The PDK used here is IHP SG13G2 with a modified .lib file: the timing, capacitance and power values were changed, while the .lef, .gds and wire RC files are unchanged. All results below are for the modified .lib, and differ from what the original PDK gives.

**src/rtl/mult_share_scheduler.sv**
```systemverilog
// mult_share_scheduler: round-robin sharing of one pipelined multiplier
// with operand isolation and an idle-driven sleep/wake sequencer.
module mult_share_scheduler #(
   parameter int WIDTH       = 16,
   parameter int NREQ        = 4,
   parameter int LAT         = 2,
   parameter int IDLE_CYCLES = 8,
   localparam int IDW = (NREQ > 1) ? $clog2(NREQ) : 1
) (
   input  logic                  clk,
   input  logic                  rst,
   input  logic [NREQ-1:0]       req_valid,
   output logic [NREQ-1:0]       req_ready,
   input  logic [NREQ*WIDTH-1:0] req_a,
   input  logic [NREQ*WIDTH-1:0] req_b,
   output logic                  rsp_valid,
   output logic [IDW-1:0]        rsp_id,
   output logic [2*WIDTH-1:0]    rsp_product,
   output logic                  mult_clk_en,
   output logic                  busy
);

   localparam int PW = 2 * WIDTH;
   localparam int CW = (IDLE_CYCLES > 1) ? $clog2(IDLE_CYCLES) : 1;
   localparam int CLAST = (IDLE_CYCLES > 0) ? IDLE_CYCLES - 1 : 0;
   localparam bit SLEEP_EN = (IDLE_CYCLES > 0);
   localparam logic [IDW:0] NREQ_W = (IDW + 1)'(NREQ);
   localparam logic [IDW-1:0] IDX_LAST = IDW'(NREQ - 1);

   typedef enum logic [1:0] {
      S_SLEEP  = 2'd0,
      S_WAKE   = 2'd1,
      S_ACTIVE = 2'd2
   } state_t;

   state_t state;
   state_t state_nxt;

   logic            arb_en;
   logic [IDW-1:0]  rr_ptr;
   logic [IDW:0]    cand;
   logic [NREQ-1:0] gnt;
   logic [IDW-1:0]  gnt_idx;
   logic            gnt_any;
   logic            hs;

   logic [CW-1:0]   idle_cnt;
   logic            idle;
   logic            idle_last;

   logic [WIDTH-1:0] op_a;
   logic [WIDTH-1:0] op_b;
   logic [IDW-1:0]   op_id;
   logic [LAT-1:0]   vld;
   logic [PW-1:0]    mul;

   // first valid requester at or above the pointer, wrapping
   always_comb begin
      gnt     = '0;
      gnt_idx = '0;
      gnt_any = 1'b0;
      cand    = '0;
      for (int k = 0; k < NREQ; k++) begin
         cand = {1'b0, rr_ptr} + (IDW + 1)'(k);
         if (cand >= NREQ_W) cand = cand - NREQ_W;
         if (!gnt_any && req_valid[cand[IDW-1:0]]) begin
            gnt_any = 1'b1;
            gnt_idx = cand[IDW-1:0];
         end
      end
      if (gnt_any) gnt = NREQ'(1) << gnt_idx;
   end

   assign req_ready = arb_en ? gnt : '0;
   assign hs        = arb_en & gnt_any;

   // pointer moves past the winner only on an accepted operation
   always_ff @(posedge clk) begin
      if (rst) begin
         rr_ptr <= '0;
      end else if (hs) begin
         if (gnt_idx == IDX_LAST) rr_ptr <= '0;
         else rr_ptr <= gnt_idx + IDW'(1);
      end
   end

   assign idle      = ~|req_valid & ~|vld;
   assign idle_last = idle & (idle_cnt == CW'(CLAST));

   // count consecutive idle ACTIVE cycles toward sleep
   always_ff @(posedge clk) begin
      if (rst) begin
         idle_cnt <= '0;
      end else if (state != S_ACTIVE || !idle
                   || !SLEEP_EN || idle_last) begin
         idle_cnt <= '0;
      end else begin
         idle_cnt <= idle_cnt + CW'(1);
      end
   end

   // state register
   always_ff @(posedge clk) begin
      if (rst) state <= S_SLEEP;
      else state <= state_nxt;
   end

   // next state: a pipeline op keeps idle low, so ACTIVE holds
   always_comb begin
      state_nxt = state;
      unique case (state)
         S_SLEEP:  if (|req_valid) state_nxt = S_WAKE;
         S_WAKE:   state_nxt = S_ACTIVE;
         S_ACTIVE: if (SLEEP_EN && idle_last) state_nxt = S_SLEEP;
         default:  state_nxt = S_SLEEP;
      endcase
   end

   // state outputs: clock enable and arbitration enable
   always_comb begin
      mult_clk_en = 1'b0;
      arb_en      = 1'b0;
      unique case (1'b1)
         (state == S_WAKE): begin
            mult_clk_en = 1'b1;
         end
         (state == S_ACTIVE): begin
            mult_clk_en = 1'b1;
            arb_en      = 1'b1;
         end
         default: ;
      endcase
   end

   // isolated operand stage: loads only on a handshake
   always_ff @(posedge clk) begin
      if (rst) begin
         op_a  <= '0;
         op_b  <= '0;
         op_id <= '0;
      end else if (hs) begin
         op_a  <= req_a[int'(gnt_idx) * WIDTH +: WIDTH];
         op_b  <= req_b[int'(gnt_idx) * WIDTH +: WIDTH];
         op_id <= gnt_idx;
      end
   end

   // stage valid chain; the last bit is the response strobe
   always_ff @(posedge clk) begin
      if (rst) begin
         vld <= '0;
      end else begin
         vld[0] <= hs;
         for (int k = 1; k < LAT; k++) vld[k] <= vld[k-1];
      end
   end

   assign mul = PW'(op_a) * PW'(op_b);

   if (LAT == 1) begin : g_lat1
      assign rsp_product = mul;
      assign rsp_id      = op_id;
   end else begin : g_pipe
      logic [PW-1:0]  pd  [LAT-1];
      logic [IDW-1:0] pid [LAT-1];

      // product stages advance only behind a valid upstream stage
      always_ff @(posedge clk) begin
         if (rst) begin
            for (int j = 0; j < LAT - 1; j++) begin
               pd[j]  <= '0;
               pid[j] <= '0;
            end
         end else begin
            if (vld[0]) begin
               pd[0]  <= mul;
               pid[0] <= op_id;
            end
            for (int j = 1; j < LAT - 1; j++) begin
               if (vld[j]) begin
                  pd[j]  <= pd[j-1];
                  pid[j] <= pid[j-1];
               end
            end
         end
      end

      assign rsp_product = pd[LAT-2];
      assign rsp_id      = pid[LAT-2];
   end

   assign rsp_valid = vld[LAT-1];
   assign busy      = (state == S_WAKE) | (|vld);

endmodule
```
**config.mk**
```make
export PLATFORM = ihp-sg13g2
export DESIGN_NAME = mult_share_scheduler
export DESIGN_NICKNAME = d
export VERILOG_FILES = /design/src/rtl/mult_share_scheduler.sv
export SDC_FILE = /design/constraint.sdc
export NUM_CORES = 1
export LEC_CHECK = 0
export ABC_CLOCK_PERIOD_IN_PS = 9700
export BUFFER_PORTS_ARGS = -buffer_cell sg13g2_buf_2
export CAP_MARGIN = 20
export CORE_UTILIZATION = 60
export CTS_CLUSTER_SIZE = 6
export DETAILED_ROUTE_END_ITERATION = 16
export LIB_FILES = /design/modified/sg13g2_stdcell_typ_1p20V_25C.lib
export PLACE_DENSITY = 0.79
export SYNTH_ARGS = -nofsm -noshare
export SYNTH_HDL_FRONTEND = slang
export SYNTH_SLANG_ARGS = --single-unit
```
**constraint.sdc**
```tcl
create_clock -name clk -period 9.7 [get_ports clk]
set_clock_uncertainty 0.05 [all_clocks]
set_input_delay 0.97 -clock clk [delete_from_list [all_inputs] [get_ports clk]]
set_output_delay 0.97 -clock clk [all_outputs]
set_load 0.01 [all_outputs]
```
**ihp-sg13g2_excerpts/config.mk**
```make
# Some lines of ihp-sg13g2/config.mk
# A value set with ?= is a default, which the design's own settings replace.
export DONT_USE_CELLS += \
sg13g2_lgcp_1 \
sg13g2_sighold \
sg13g2_slgcp_1 \
sg13g2_dfrbp_2
export CORE_MARGIN ?= 17.5
export PLACE_DENSITY ?= 0.65
export MIN_ROUTING_LAYER    ?= Metal2
export MAX_ROUTING_LAYER    ?= Metal5
```
**ihp-sg13g2_excerpts/tech.lef**
```lef
# Some lines of ihp-sg13g2/lef/sg13g2_tech.lef
LAYER Metal1
  TYPE ROUTING ;
  DIRECTION HORIZONTAL ;
  PITCH 0.42 ;
  WIDTH 0.16 ;
END Metal1
LAYER Metal2
  TYPE ROUTING ;
  DIRECTION VERTICAL ;
  PITCH 0.48 ;
  WIDTH 0.20 ;
END Metal2
LAYER Metal3
  TYPE ROUTING ;
  DIRECTION HORIZONTAL ;
  PITCH 0.42 ;
  WIDTH 0.20 ;
END Metal3
LAYER Metal4
  TYPE ROUTING ;
  DIRECTION VERTICAL ;
  PITCH 0.48 ;
  WIDTH 0.20 ;
END Metal4
LAYER Metal5
  TYPE ROUTING ;
  DIRECTION HORIZONTAL ;
  PITCH 0.42 ;
  WIDTH 0.20 ;
END Metal5
# Some lines of ihp-sg13g2/lef/sg13g2_stdcell.lef
SITE CoreSite
  CLASS CORE ;
  SIZE 0.48 BY 3.78 ;
END CoreSite
```
**ihp-sg13g2_excerpts/setRC.tcl**
```tcl
# Some lines of ihp-sg13g2/setRC.tcl
# kohm/um and pF/um, for estimates until the routed wires are extracted.
set_layer_rc -layer Metal2 -resistance 2.53519E-03 -capacitance 1.69121E-04
set_layer_rc -layer Metal3 -resistance 1.54329E-03 -capacitance 1.82832E-04
set_layer_rc -layer Metal4 -resistance 6.31424E-04 -capacitance 1.66454E-04
set_layer_rc -layer Metal5 -resistance 6.84051E-04 -capacitance 8.57431E-05
set_wire_rc -signal -resistance 2.07259E-03 -capacitance 1.73072E-04
set_wire_rc -clock -resistance 2.48603E-03 -capacitance 1.44812E-04
```
**ihp-sg13g2_excerpts/modified/cells.lib**
```liberty
/* modified .lib: these are not the original PDK's values */
/* Excerpt of the modified library that the flow read. It holds, for a selection of cell families,
   the type with the most instances after synthesis (run 1). It also covers part of the worst setup
   path after layout (run 1). Some of that path's arcs have their delay table, with only the index
   points near the path's slews and loads. Of an arc's conditions, only those that set its delay on
   the path are kept. The other tables are samples, cut to their first index points. Everything else
   is left out. */
/* /design/modified/sg13g2_stdcell_typ_1p20V_25C.lib (modified) */
library (sg13g2_stdcell_typ_1p20V_25C) {
  delay_model : table_lookup;
  capacitive_load_unit (1,pf);
  leakage_power_unit : "1pW";
  time_unit : "1ns";
  voltage_unit : "1V";
  input_threshold_pct_fall : 50;
  input_threshold_pct_rise : 50;
  nom_voltage : 1.2;
  output_threshold_pct_fall : 50;
  output_threshold_pct_rise : 50;
  slew_lower_threshold_pct_fall : 20;
  slew_lower_threshold_pct_rise : 20;
  slew_upper_threshold_pct_fall : 80;
  slew_upper_threshold_pct_rise : 80;
  power_lut_template (POWER_7x7ds1) {
    variable_1 : input_transition_time;
    variable_2 : total_output_net_capacitance;
  }
  lu_table_template (TIMING_DELAY_7x7ds1) {
    variable_1 : input_net_transition;
    variable_2 : total_output_net_capacitance;
  }
  power_lut_template (passive_POWER_7x1ds1) {
    variable_1 : input_transition_time;
  }
  cell (sg13g2_a21o_1) {
    area : 12.7008;
    pin (X) {
      direction : "output";
      function : "((A1*A2)+B1)";
      timing () {
        related_pin : "A1";
        timing_sense : positive_unate;
        timing_type : combinational;
        when : "!B1";
        cell_rise (TIMING_DELAY_7x7ds1) {
          index_1 ("0.0186, 0.0966, 0.174");
          index_2 ("0.001, 0.0234, 0.039");
          values ( \
            "0.0654226, 0.122683, 0.158333", \
            "0.0944808, 0.151842, 0.187475", \
            "0.115074, 0.173345, 0.209006" \
          );
        }
      }
    }
    pin (A1) {
      direction : "input";
      capacitance : 0.00271758;
    }
    pin (A2) {
      direction : "input";
      capacitance : 0.00280734;
    }
    pin (B1) {
      direction : "input";
      capacitance : 0.00263163;
    }
  }
  cell (sg13g2_a21oi_1) {
    area : 9.072;
    cell_leakage_power : 81.2787;
    pin (Y) {
      direction : "output";
      function : "!((A1*A2)+B1)";
    }
    pin (A1) {
      direction : "input";
      capacitance : 0.00301392;
    }
    pin (A2) {
      direction : "input";
      capacitance : 0.00304949;
    }
    pin (B1) {
      direction : "input";
      capacitance : 0.00287829;
    }
  }
  cell (sg13g2_and2_1) {
    area : 9.072;
    cell_leakage_power : 97.7031;
    pin (X) {
      direction : "output";
      function : "(A*B)";
      timing () {
        related_pin : "A";
        timing_sense : positive_unate;
        timing_type : combinational;
        cell_rise (TIMING_DELAY_7x7ds1) {
          index_1 ("0.0186, 0.0966");
          index_2 ("0.001, 0.0234");
          values ( \
            "0.0483972, 0.0986099", \
            "0.0718957, 0.122819" \
          );
        }
      }
    }
    pin (A) {
      direction : "input";
      capacitance : 0.00284767;
    }
    pin (B) {
      direction : "input";
      capacitance : 0.00284045;
    }
  }
  cell (sg13g2_buf_1) {
    area : 7.2576;
    cell_leakage_power : 60.6744;
    pin (X) {
      direction : "output";
      function : "A";
      timing () {
        related_pin : "A";
        timing_sense : positive_unate;
        timing_type : combinational;
        cell_rise (TIMING_DELAY_7x7ds1) {
          index_1 ("0.0966, 0.174");
          index_2 ("0.001, 0.0234, 0.039, 0.0648");
          values ( \
            "0.0796553, 0.143259, 0.18516, 0.254102", \
            "0.0996365, 0.163948, 0.205769, 0.274828" \
          );
        }
      }
    }
    pin (A) {
      direction : "input";
      capacitance : 0.00224076;
    }
  }
  cell (sg13g2_dfrbpq_1) {
    area : 48.9888;
    cell_leakage_power : 239.943;
    pin (Q) {
      direction : "output";
      function : "IQ";
      timing () {
        related_pin : "CLK";
        timing_sense : non_unate;
        timing_type : rising_edge;
        cell_rise (TIMING_DELAY_7x7ds1) {
          index_1 ("0.0186, 0.0966");
          index_2 ("0.001, 0.0234, 0.039");
          values ( \
            "0.12036, 0.170598, 0.203951", \
            "0.14929, 0.199971, 0.233413" \
          );
        }
      }
    }
    pin (CLK) {
      direction : "input";
      capacitance : 0.00337901;
      internal_power () {
        rise_power (passive_POWER_7x1ds1) {
          index_1 ("0.0186, 0.0966");
          values ( \
            "0.0109363, 0.0105539" \
          );
        }
      }
    }
    pin (D) {
      direction : "input";
      capacitance : 0.00173194;
    }
    pin (RESET_B) {
      direction : "input";
      capacitance : 0.00620573;
    }
    ff (IQ,IQN) {
      clear : "RESET_B'";
      clocked_on : "CLK";
      next_state : "D";
    }
  }
  cell (sg13g2_inv_1) {
    area : 5.4432;
    cell_leakage_power : 39.692;
    pin (Y) {
      direction : "output";
      function : "!(A)";
      timing () {
        related_pin : "A";
        timing_sense : negative_unate;
        timing_type : combinational;
        cell_rise (TIMING_DELAY_7x7ds1) {
          index_1 ("0.0186, 0.0966");
          index_2 ("0.001, 0.0234");
          values ( \
            "0.0185082, 0.0764072", \
            "0.0358501, 0.114641" \
          );
        }
      }
    }
    pin (A) {
      direction : "input";
      capacitance : 0.0031542;
    }
  }
  cell (sg13g2_mux4_1) {
    area : 38.1024;
    cell_leakage_power : 353.381;
    pin (X) {
      direction : "output";
      function : "(A0*(!S0*!S1))+(A1*(S0*!S1))+(A2*(!S0*S1))+(A3*(S0*S1))";
      timing () {
        related_pin : "A0";
        timing_sense : positive_unate;
        timing_type : combinational;
        cell_rise (TIMING_DELAY_7x7ds1) {
          index_1 ("0.0186, 0.0966");
          index_2 ("0.001, 0.0234, 0.039");
          values ( \
            "0.159492, 0.251923, 0.304085", \
            "0.197717, 0.290305, 0.342487" \
          );
        }
      }
    }
    pin (A0) {
      direction : "input";
      capacitance : 0.00230939;
    }
    pin (A1) {
      direction : "input";
      capacitance : 0.00229058;
    }
    pin (A2) {
      direction : "input";
      capacitance : 0.00230827;
    }
    pin (A3) {
      direction : "input";
      capacitance : 0.00235953;
    }
    pin (S0) {
      direction : "input";
      capacitance : 0.00684649;
    }
    pin (S1) {
      direction : "input";
      capacitance : 0.00416498;
    }
  }
  cell (sg13g2_nand2_1) {
    area : 7.2576;
    cell_leakage_power : 51.9972;
    pin (Y) {
      direction : "output";
      function : "!(A*B)";
      internal_power () {
        related_pin : "B";
        rise_power (POWER_7x7ds1) {
          index_1 ("0.0186, 0.0966");
          index_2 ("0.001, 0.0234, 0.039");
          values ( \
            "0.00113171, 0.00121731, 0.00120299", \
            "0.0010432, 0.00113833, 0.00114134" \
          );
        }
      }
    }
    pin (A) {
      direction : "input";
      capacitance : 0.00297251;
    }
    pin (B) {
      direction : "input";
      capacitance : 0.00306746;
    }
  }
  cell (sg13g2_nand4_1) {
    area : 10.8864;
    pin (Y) {
      direction : "output";
      function : "!(A*B*C*D)";
      timing () {
        related_pin : "B";
        timing_sense : negative_unate;
        timing_type : combinational;
        cell_fall (TIMING_DELAY_7x7ds1) {
          index_1 ("0.0186, 0.0966");
          index_2 ("0.0234, 0.039");
          values ( \
            "0.194374, 0.289795", \
            "0.219356, 0.315244" \
          );
        }
      }
    }
    pin (A) {
      direction : "input";
      capacitance : 0.00295716;
    }
    pin (B) {
      direction : "input";
      capacitance : 0.00310065;
    }
    pin (C) {
      direction : "input";
      capacitance : 0.00311994;
    }
    pin (D) {
      direction : "input";
      capacitance : 0.00308932;
    }
  }
  cell (sg13g2_nor2_1) {
    area : 7.2576;
    cell_leakage_power : 51.4126;
    pin (Y) {
      direction : "output";
      function : "!(A+B)";
    }
    pin (A) {
      direction : "input";
      capacitance : 0.003588;
    }
    pin (B) {
      direction : "input";
      capacitance : 0.00344449;
    }
  }
  cell (sg13g2_nor3_2) {
    area : 16.3296;
    pin (Y) {
      direction : "output";
      function : "!(A+B+C)";
      timing () {
        related_pin : "B";
        timing_sense : negative_unate;
        timing_type : combinational;
        cell_fall (TIMING_DELAY_7x7ds1) {
          index_1 ("0.174, 0.3294, 0.6408");
          index_2 ("0.001, 0.0468");
          values ( \
            "0.0749063, 0.177866", \
            "0.0970126, 0.237346", \
            "0.12594, 0.324434" \
          );
        }
      }
    }
    pin (A) {
      direction : "input";
      capacitance : 0.00679643;
    }
    pin (B) {
      direction : "input";
      capacitance : 0.00678712;
    }
    pin (C) {
      direction : "input";
      capacitance : 0.00657478;
    }
  }
  cell (sg13g2_o21ai_1) {
    area : 9.072;
    cell_leakage_power : 64.5864;
    pin (Y) {
      direction : "output";
      function : "!((A1+A2)*B1)";
      timing () {
        related_pin : "A2";
        timing_sense : negative_unate;
        timing_type : combinational;
        cell_rise (TIMING_DELAY_7x7ds1) {
          index_1 ("0.0186, 0.0966");
          index_2 ("0.001, 0.0234");
          values ( \
            "0.0409387, 0.151455", \
            "0.0615282, 0.176394" \
          );
        }
      }
    }
    pin (A1) {
      direction : "input";
      capacitance : 0.00354013;
    }
    pin (A2) {
      direction : "input";
      capacitance : 0.00350763;
    }
    pin (B1) {
      direction : "input";
      capacitance : 0.00337011;
    }
  }
  cell (sg13g2_or2_1) {
    area : 9.072;
    cell_leakage_power : 67.788;
    pin (X) {
      direction : "output";
      function : "(A+B)";
      timing () {
        related_pin : "A";
        timing_sense : positive_unate;
        timing_type : combinational;
        cell_rise (TIMING_DELAY_7x7ds1) {
          index_1 ("0.0966, 0.174");
          index_2 ("0.001, 0.0234");
          values ( \
            "0.0916598, 0.156827", \
            "0.115147, 0.181167" \
          );
        }
      }
    }
    pin (A) {
      direction : "input";
      capacitance : 0.00288844;
    }
    pin (B) {
      direction : "input";
      capacitance : 0.00268763;
    }
  }
  cell (sg13g2_tiehi) {
    area : 7.2576;
    cell_leakage_power : 29.033;
    pin (L_HI) {
      direction : "output";
      function : "1";
    }
  }
  cell (sg13g2_xnor2_1) {
    area : 14.5152;
    cell_leakage_power : 85.6975;
    pin (Y) {
      direction : "output";
      function : "!(A^B)";
      timing () {
        related_pin : "A";
        timing_sense : non_unate;
        timing_type : combinational;
        cell_rise (TIMING_DELAY_7x7ds1) {
          index_1 ("0.0186, 0.0966, 0.174");
          index_2 ("0.001, 0.0234");
          values ( \
            "0.0446048, 0.15286", \
            "0.067189, 0.179238", \
            "0.0812187, 0.202021" \
          );
        }
      }
      internal_power () {
        related_pin : "B";
        rise_power (POWER_7x7ds1) {
          index_1 ("0.0186, 0.0966, 0.174");
          index_2 ("0.001, 0.0234, 0.039");
          values ( \
            "0.00588645, 0.00586198, 0.00572844", \
            "0.00563693, 0.00575359, 0.00572524", \
            "0.00564106, 0.0057639, 0.00572321" \
          );
        }
      }
    }
    pin (A) {
      direction : "input";
      capacitance : 0.0047223;
    }
    pin (B) {
      direction : "input";
      capacitance : 0.00427418;
    }
  }
}
```
The following results are with the modified .lib, not the original.
# Yosys cells after proc, flatten, opt, wreduce, memory -nomap -nowiden

Memories as Yosys holds them, arrays and structs flattened.
Index checks and enable logic that the tools add are counted.
Widths: inputs -> output; s select.

Add/sub/neg operators: 9
$mul: 1
Divide/modulo/power cells: 0
Magnitude comparators: 8
Equal/unequal tests: 7
Shift-type cells: 3
Multiplexer cells: 37
Bitwise gates (word level): 4
Reduce and logical (&&, ||, !) cells: 19

Operators with widths:

| kind                | count |
|---|---|
| $shiftx 64x7->16    | 2 |
| $mul 16x16->32      | 1 |
| $mux 32             | 1 |
| $reduce_or 32->1    | 1 |
| $mux 2              | 12 |
| $mux 1              | 17 |
| $lt 2x3->1 const B  | 4 |
| $ge 3x3->1 const B  | 3 |
| $bmux 1 s2          | 4 |
| $mux 4              | 2 |
| $reduce_or 2->1     | 4 |
| $sub 2x1->2 const B | 4 |
| $add 2x2->3 const B | 2 |
| $logic_not 1->1     | 6 |
| $ne 2x2->1 const B  | 3 |
| $pmux 2 s3          | 1 |
| $eq 2x2->1 const B  | 2 |
| $reduce_or 4->1     | 1 |
| $shl 1x2->4 const A | 1 |
| $add 2x1->3 const B | 1 |
| $add 3x1->3 const B | 1 |
| $and 1x1->1         | 3 |
| $eq 3x3->1 const B  | 1 |
| $ge 2x3->1 const B  | 1 |
| 7 further kinds     | 10 |

Register bits: 43
Latch bits: 0
Memory bits (writable): 34
Bits in read-only memories: 0
Input bits: 134
Output and inout bits: 41
Memories kept: 2

Memory list:

| name       | words | width | read ports | clocked after Yosys merged registers in | write ports | line | text |
|---|---|---|---|---|---|---|---|
| g_pipe.pd  | 1     | 32    | 1          | 0                                       | 1           | 164  | `logic [PW-1:0] pd [LAT-1];` |
| g_pipe.pid | 1     | 2     | 1          | 0                                       | 1           | 165  | `logic [IDW-1:0] pid [LAT-1];` |

# Depth between registers and ports, before layout

Gate-level depths: netlist (run 1).

Depth after elaboration: 17
Mapped depth: 33

# Worst setup path before layout (run 1)

No wires, ideal clock.

Path type: reg-to-reg
Start: register op_a[1]
End: memory g_pipe.pd[0][31] (netlist name)
Setup time: 0.098 ns
Data arrival time: 3.054 ns
Required time: 9.552 ns
Slack: 6.498 ns
Cell stages (with the launch flop): 33
Buffers on the path: 9
Cells stage by stage: dfrbpq_1 -> buf_16 -> nand2_1 -> o21ai_1 -> and2_1 -> buf_2 -> xnor2_1 -> xor2_1 -> buf_8 -> mux2_2 -> buf_8 -> and3_2 -> buf_8 -> or2_2 -> buf_8 -> xor2_1 -> o21ai_1 -> buf_4 -> a22oi_1 -> o21ai_1 -> a21oi_2 -> a221oi_1 -> o21ai_1 -> a21o_2 -> buf_8 -> a22oi_1 -> buf_4 -> a21o_1 -> a21oi_2 -> a22oi_1 -> o21ai_1 -> a221oi_1 -> nor3_2

Word-level cells in the longest chain between the ends: 2

RTL lines:

| item                   | line | text |
|---|---|---|
| from (decl)            | 51   | `logic [WIDTH-1:0] op_a;` |
| from (signal assigned) | 142  | `op_a <= req_a[int'(gnt_idx) * WIDTH +: WIDTH];` |
| $mul 16x16->32         | 158  | `assign mul = PW'(op_a) * PW'(op_b);` |
| $mux 32 (no line)      | --   |  |
| to (decl)              | 164  |  |

Every way passes these cells.

# Worst setup path after layout (run 1)

Start: register op_a[0]
End: memory g_pipe.pd[0][31] (netlist name)

The elaborated chain is that of the path after synthesis.

# Use of the excerpt's cells after synthesis (run 1)

Instances and area:

| cell                          | count | area (um2) |
|---|---|---|
| nand2_1                       | 439   | 3186.1 |
| xnor2_1                       | 325   | 4717.4 |
| o21ai_1                       | 221   | 2004.9 |
| nor2_1                        | 188   | 1364.4 |
| a21oi_1                       | 183   | 1660.2 |
| buf_1                         | 142   | 1030.6 |
| dfrbpq_1                      | 77    | 3772.1 |
| and2_1                        | 77    | 698.5 |
| or2_1                         | 69    | 626.0 |
| nand4_1                       | 63    | 685.8 |
| inv_1                         | 62    | 337.5 |
| a21o_1                        | 57    | 723.9 |
| mux4_1                        | 32    | 1219.3 |
| nor3_2                        | 6     | 98.0 |
| tiehi                         | 1     | 7.3 |
| types not in the excerpt (27) | 680   | 8460.0 |
| all cells                     | 2622  | 30592.1 |

# Worst setup path after layout (run 1), arc by arc

Loads are pin plus wire capacitance. Wire resistance can move a delay away from a plain table lookup.

Path type: reg-to-reg
Clock arrival at the launching flip-flop: 0.2858 ns

Arcs:

| cell           | pins   | edges      | wire delay to the input (ns) | slew at the input (ns) | load (pF) | cell delay (ns) |
|---|---|---|---|---|---|---|
| dfrbpq_1       | CLK->Q | rise->rise | 0.0000                       | 0.0346                 | 0.0301    | 0.1909 |
| buf_1          | A->X   | rise->rise | 0.0003                       | 0.0984                 | 0.0415    | 0.1918 |
| buf_1          | A->X   | rise->rise | 0.0002                       | 0.1672                 | 0.0382    | 0.2015 |
| buf_1          | A->X   | rise->rise | 0.0006                       | 0.1549                 | 0.0403    | 0.2037 |
| buf_1          | A->X   | rise->rise | 0.0003                       | 0.1629                 | 0.0374    | 0.1979 |
| a221oi_1       | A2->Y  | rise->fall | 0.0010                       | 0.1518                 | 0.0054    | 0.1032 |
| a221oi_1       | C1->Y  | fall->rise | 0.0000                       | 0.0745                 | 0.0051    | 0.0912 |
| o21ai_1        | B1->Y  | rise->fall | 0.0000                       | 0.1098                 | 0.0089    | 0.0662 |
| o21ai_1        | A2->Y  | fall->rise | 0.0001                       | 0.0525                 | 0.0188    | 0.1392 |
| buf_1          | A->X   | rise->rise | 0.0002                       | 0.1497                 | 0.0292    | 0.1728 |
| or2_1          | A->X   | rise->rise | 0.0003                       | 0.1202                 | 0.0045    | 0.1090 |
| nand4_1        | B->Y   | rise->fall | 0.0000                       | 0.0322                 | 0.0260    | 0.2146 |
| [5 not listed] | --     | --         | --                           | --                     | --        | -- |
| o21ai_1        | A2->Y  | fall->rise | 0.0000                       | 0.0738                 | 0.0151    | 0.1269 |
| a21oi_2        | A1->Y  | rise->fall | 0.0002                       | 0.1263                 | 0.0186    | 0.0940 |
| a221oi_1       | A1->Y  | fall->rise | 0.0005                       | 0.0691                 | 0.0232    | 0.2628 |
| o21ai_1        | A1->Y  | rise->fall | 0.0008                       | 0.2778                 | 0.0157    | 0.1345 |
| a21o_2         | A1->X  | fall->fall | 0.0003                       | 0.0962                 | 0.0362    | 0.1660 |
| a22oi_1        | A2->Y  | fall->rise | 0.0008                       | 0.0662                 | 0.0205    | 0.1583 |
| a21o_1         | A1->X  | rise->rise | 0.0004                       | 0.1645                 | 0.0114    | 0.1395 |
| a21oi_2        | A2->Y  | rise->fall | 0.0002                       | 0.0497                 | 0.0098    | 0.0578 |
| a22oi_1        | A2->Y  | fall->rise | 0.0001                       | 0.0404                 | 0.0169    | 0.1322 |
| o21ai_1        | A1->Y  | rise->fall | 0.0003                       | 0.1408                 | 0.0145    | 0.1046 |
| a221oi_1       | A1->Y  | fall->rise | 0.0001                       | 0.0775                 | 0.0159    | 0.2125 |
| nor3_2         | B->Y   | rise->fall | 0.0004                       | 0.2072                 | 0.0060    | 0.0916 |

Data arrival time: 4.3533 ns
Required time: 9.8389 ns
Slack: 5.4856 ns

The following results are with the modified .lib, not the original.
==> results of run 1 <==
## area by class of cell
cell class / count / area [um^2]
Clock buffer: 20 / 793
Multi-Input combinational cell: 2200 / 23400
Tie cell: 77 / 559
Inverter: 63 / 345
Sequential cell: 77 / 3770
Fill cell: 2792 / 18600
Timing Repair Buffer: 341 / 2790
## per-layer routing
layer / GRT usage, % / vias up / part of all wire [%] / wire length [um]
Metal1: - / 9071 / - / -
Metal4: 0.939 / 10 / 8.0 / 5600
Metal2: 33.7 / 8202 / 49 / 34400
Metal3: 19.8 / 922 / 42 / 29500
Metal5: 0 / - / 0.078 / 54
## power by group through the flow
stage / clock network [mW] / registers (mW) / logic [mW]
floorplan: 0 / 0.455 / 0.186
global placement: 0 / 0.462 / 0.220
detailed placement: 0 / 0.462 / 0.225
CTS: 0.380 / 0.459 / 0.227
global route: 0.395 / 0.460 / 0.253
finish: 0.375 / 0.459 / 0.231
## logic make-up (layout without fill, tap and decap cells)
| group | Yosys count | count (layout) |
|---|---|---|
| AND/OR/NAND/NOR | 1152 | 1152 |
| AO/OA/AOI/OAI | 561 | 561 |
| XOR/XNOR | 437 | 437 |
| buffers and inverters | 344 | 424 |
| flip-flops | 77 | 77 |
| multiplexers | 50 | 50 |
| other | 1 | 77 |
## worst register-to-register path: cells and delay by family, from the launching register on
| kind | cells | stage delay (ns) |
|---|---|---|
| AOI/OAI and AO/OA | 18 | 2.35 |
| and+or+nand+nor | 5 | 0.55 |
| DFF | 1 | 0.19 |
| buffers and inverters | 5 | 0.96 |
## path summary, 6_finish.rpt
kind / depth (start not counted) / startpoint / slack, ns / to
setup / recovery: 28 / op_a[0] / 5.49 / g_pipe.pd[0][31]
hold / removal: 1 / state[1] / 0.17 / state[0]
setup reg to reg: 28 / op_a[0] / 5.49 / g_pipe.pd[0][31]
hold reg to reg: 1 / state[1] / 0.17 / state[0]
## through the flow
step | cell area [um^2] | hold slack [ns] | total power, mW | std cells
floorplan | 31100 | 0.157 | 0.640 | 2698
finish | 31600 | 0.174 | 1.06 | 2778
CTS | 31600 | 0.170 | 1.07 | 2778
detailed placement | 30800 | 0.166 | 0.688 | 2758
global route | 31600 | 0.180 | 1.11 | 2778
global placement | 30800 | 0.163 | 0.682 | 2758
## synth_stat cells, types with 50 or more instances
cell type / number
nor2b_1: 50
a21oi_1: 183
a22oi_1: 62
xnor2_1: 325
o21ai_1: 221
nand4_1: 63
inv_1: 62
a21o_1: 57
or2_1: 69
nand2_1: 439
buf_2: 65
buf_1: 142
nor2_1: 188
and2_1: 77
nand3_1: 67
dfrbpq_1: 77
xor2_1: 112
nand2b_1: 62
## state kept, by name, indices dropped and copies added, names as in the netlist
register / count
g_pipe.pd: 32
op_a: 16
idle_cnt: 3
state: 2
op_id: 2
rr_ptr: 2
op_b: 16
g_pipe.pid: 2
vld: 2
==> results_dict.tcl, run 1 <==
set metrics [dict create \
    swShare_pct 27.8 \
    drt-initial-drc-count 1546 \
    synthDistinctLibCells 42 \
    ys.warnings.count 1 \
    comb_power_share_pct 21.7 \
    outcome "finished, violations left" \
    fin_crit_ns 4.21 \
    synth_compound_area_share_pct 18.3 \
    worst_setup_path_end_kind "register" \
    synth_area_um2 30600 \
    via_count 18200 \
    p_int_mw 0.768 \
    fmax_mhz 237 \
    tap_cells 0 \
    drive_gt1_share_pct 8.35 \
    syn_avg_cell_area_um2 11.7 \
    mostFrequentLayoutCells "439 x nand2_1, 325 x xnor2_1, 221 x o21ai_1" \
    pin_count 175 \
    place_hpwl_um 57700 \
    p_per_area_nw_per_um2 33.7 \
    grt_max_degree 17 \
    p_sw_mw 0.296 \
    maxSlewHeadroom_pct 81.5 \
    drv_slew 0 \
    numCtsBuffers 17 \
    hp-class "register to register" \
    postCtsSetupBuffers 0 \
    ys.flop_type "dfrbpq_1" \
    drv_fanout 1 \
    cp.arrival_ns 4.35 \
    cts_tree "done" \
    die_y_um 261 \
    core-area_um2 50200 \
    cts.path.max_buffers 2 \
    utilization_pct 63.0 \
    worst_pin_slew_ns 0.463 \
    clockPowerShare_pct 35.2 \
    route.antenna.remaining_nets 0 \
    port_buffers 174 \
    cp_slowest_stage_delay_ns 0.26 \
    worstSetupPathType "register to register" \
    crit_fanout 8 \
    violations "fanout limit" \
    die_area_um2 68000 \
    wire_per_inst_um 25.0 \
    synth_top_cell_by_area "xnor2_1" \
    gp_congestion 0.680 \
    floorplan.initialDensity_pct 60.9 \
    drcViolationCount 0 \
    syn_inst 2622 \
    slowest_stage "a221oi_1" \
    required_ns 9.84 \
    grt_pass1_wl_um 110000 \
    crit_buf_inv 5 \
    hold_viol_final 0 \
    antenna_found_initial 0 \
    synthTopCellsByArea "xnor2_1 15%, dfrbpq_1 12%, nand2_1 10%, o21ai_1 6.6%, a21oi_1 5.4%" \
    setup_slack_ns 5.49 \
    max_cap_viol_count 0 \
    synth-seq-cells 77 \
    drt-pass1-iter-count 5 \
    diodes 0 \
    crit_path_frequent_cell "o21ai_1" \
    nets 2911 \
    avgViaCountPerCell 6.55 \
    finalCritPeriodShare_pct 43.4 \
    mostFrequentLayoutCell "nand2_1" \
    dpl_worst_slack_ns 5.58 \
    grt_pass1_vias 17000 \
    rows 59 \
    wirelength_um 69500 \
    syn_to_final_growth_pct 3.35 \
    grt_overflow 0 \
    rsz0062_at_grt "false" \
    clock-root-buffer "buf_8" \
    clk_latency_ns 0.29 \
    ctsResizeCount 0 \
    holdBufCountCts 0 \
    yosys.area_share.simple_pct 32.2 \
    ys_seq_area_share_pct 12.3 \
    pwr-share-seq_pct 43.1 \
    cp-start-kind "register" \
    fp.dieW_um 261 \
    setup_viol 0 \
    ir_worst_vdd_uv 1640 \
    critPathTopFamily "compound AO/OA/AOI/OAI gates" \
    yosys.area_share.xor_xnor_pct 20.7 \
    grt_usage_pct 13.2 \
    synthMuxAreaShare_pct 5.07 \
    ctsHtreeMaxLevel 4 \
    clk_pin_slew_ns 0.03 \
    fin_tns_setup_ns 0 \
    synth_top_cell_area_share_pct 15.4 \
    cellLeakagePower_nw 679 \
    synth_comb_area_leader "simple AND/OR/NAND/NOR gates" \
    clock_sinks 77 \
]
(Power assumes the default switching activity.)
==> run 2, diff against run 1 <==
- ABC_CLOCK_PERIOD_IN_PS: 9700 -> 4100
- clock period: 9.7 -> 4.1 ns (I/O delays scaled with it)
The following results are with the modified .lib, not the original.
==> run 2 against run 1 <==
  * The flow still finishes with violations (fanout limit)
  * Via count decreased by 1.7%
  * Critical path depth decreased by 5
  * Sequential power increased by 140%
  * Combinational power increased by 140%
  * Register-to-register slack got worse by 5.2 ns
  * Utilization increased by 0.26 points
  * Sequential cell count unchanged
  * Non-clock buffer count increased by 15
  * First-iteration DRC count decreased by 13%
  * Highest routed layer unchanged
==> results_dict.tcl, run 2 (same netlist as run 1, synthesis figures left out) <==
set metrics [dict create \
    required_ns 4.24 \
    power.total_mw 2.52 \
    mostFrequentLayoutCells "439 x nand2_1, 325 x xnor2_1, 221 x o21ai_1" \
    drv_fanout 1 \
    hp-class "register to register" \
    outcome "finished, violations left" \
    grtUsagemetal3_pct 20.0 \
    stdcell_area_um2 31800 \
    top_regs "g_pipe.pd (32), op_a (16), op_b (16)" \
    fmax_mhz 264 \
    clk_latency_ns 0.29 \
    setup_slack_ns 0.305 \
    violations "fanout limit" \
    grt_usage_pct 13.1 \
    slowest_stage "mux2_2" \
    grt_max_degree 17 \
    grt_overflow 0 \
    hold_viol_final 0 \
    cp_slowest_stage_delay_ns 0.29 \
    dpl_cell_area_um2 30900 \
    tap_cells 0 \
    nets 2926 \
    clk_pin_slew_ns 0.03 \
    route.antenna.remaining_nets 0 \
    crit_fanout 8 \
    worst_setup_path_end_kind "register" \
    fin_tns_setup_ns 0 \
    largest_register_ffs 32 \
    cp_cell_sequence "buf_1, nand2_1, o21ai_1, and2_1, xnor2_1, xor2_1, mux2_2, and3_2, or2_2, xor2_1, o21ai_1, nor4_2, o21ai_1, a21oi_2, a221oi_1, o21ai_1, a21o_2, a22oi_1, a21o_1, a21oi_2, a22oi_1, nor4_1, nor4_2" \
    drive_gt1_share_pct 8.63 \
    dpl_worst_slack_ns 0.325 \
    gp_congestion 0.675 \
    via_count 17900 \
    mostFrequentLayoutCell "nand2_1" \
    drv_slew 0 \
    core-area_um2 50200 \
    die_area_um2 68000 \
    finalCritPeriodShare_pct 92.6 \
    cellLeakagePower_nw 676 \
    crit_path_frequent_cell "o21ai_1" \
    busiest_layer "Metal2" \
    setup_viol 0 \
    maxSlewHeadroom_pct 79.0 \
    grt_pass1_wl_um 108000 \
    clock_sinks 77 \
    avgViaCountPerCell 6.41 \
    wirelength_um 68900 \
    utilization_pct 63.2 \
    syn_to_final_growth_pct 3.78 \
    cts.path.max_buffers 2 \
    grtUsagemetal2_pct 33.2 \
    pin_count 175 \
    wire_per_inst_um 24.7 \
    drcViolationCount 0 \
    ir_worst_vdd_uv 6660 \
    max_cap_viol_count 0 \
    p_per_area_nw_per_um2 79.3 \
    worst_pin_slew_ns 0.527 \
    fp.dieW_um 261 \
    ctsHtreeMaxLevel 4 \
    clock-root-buffer "buf_8" \
    rsz0062_at_grt "false" \
    cts_tree "done" \
    worstSetupPathType "register to register" \
    cp.arrival_ns 3.93 \
    diodes 0 \
    drt-pass1-iter-count 5 \
    largest_register "g_pipe.pd" \
    grt_pass1_vias 16900 \
    fin_crit_ns 3.79 \
    place_hpwl_um 57200 \
    grt.metal4_usage_pct 0.488 \
    die_y_um 261 \
    drt-initial-drc-count 1339 \
    port_buffers 174 \
    rows 59 \
    numCtsBuffers 17 \
    floorplan.initialDensity_pct 60.9 \
    antenna_found_initial 0 \
    cp-start-kind "register" \
]
==> run 2: changes by cell type in the layout (fill, tap and decap cells not counted), sizes merged <==
cell / change
buf: +15
==> run 2: final timing paths <==
check                 from               end  slack (ns)  depth (start not counted)
setup / recovery   op_a[1]  g_pipe.pd[0][30]        0.31                         23
hold / removal    state[1]          state[0]        0.18                          1
setup reg to reg   op_a[1]  g_pipe.pd[0][30]        0.31                         23
hold reg to reg   state[1]          state[0]        0.18                          1
==> run 2: worst max-delay path: cells and delay by family, from the launching register on <==
kind / cells / cell delay (ns)
compound gates: 11 / 1.38
simple gates: 7 / 1.02
xor+xnor: 3 / 0.48
mux: 1 / 0.29
flops: 1 / 0.26
buf+inv: 1 / 0.20
==> run 2: what timing repair did <==
item,in CTS,in global routing
setup endpoints to repair,0,3
hold buffers,0,0
setup buffers,0,3
resized for setup,0,3
==> run 2: area by class of cell <==
cell class | instances | area, um^2
clock buffers | 20 | 793
multi-input cells | 2200 | 23400
flip-flops and latches | 77 | 3770
repair buffers | 356 | 2910
tie cells | 77 | 559
inverters | 63 | 345
fillers | 2806 | 18500
==> run 2: power breakdown <==
part           switching [mW]  internal [mW]  total [mW]
combinational           0.347          0.197       0.544
clock                   0.314          0.567       0.882
sequential             0.0372           1.06        1.09
==> run 2: metal layers <==
layer / part of all wire (%) / wire, um / vias to the layer above
Metal4: 7.0 / 4800 / 6
Metal2: 50 / 34300 / 8038
Metal1: - / - / 9089
Metal5: 0.19 / 129 / -
Metal3: 43 / 29600 / 758
==> run 2: per-stage QoR <==
stage | instances | hold slack [ns]
after global routing | 2793 | 0.194
after CTS | 2790 | 0.174
after floorplan | 2698 | 0.157
after detailed placement | 2770 | 0.169
final | 2793 | 0.176
after global placement | 2770 | 0.163
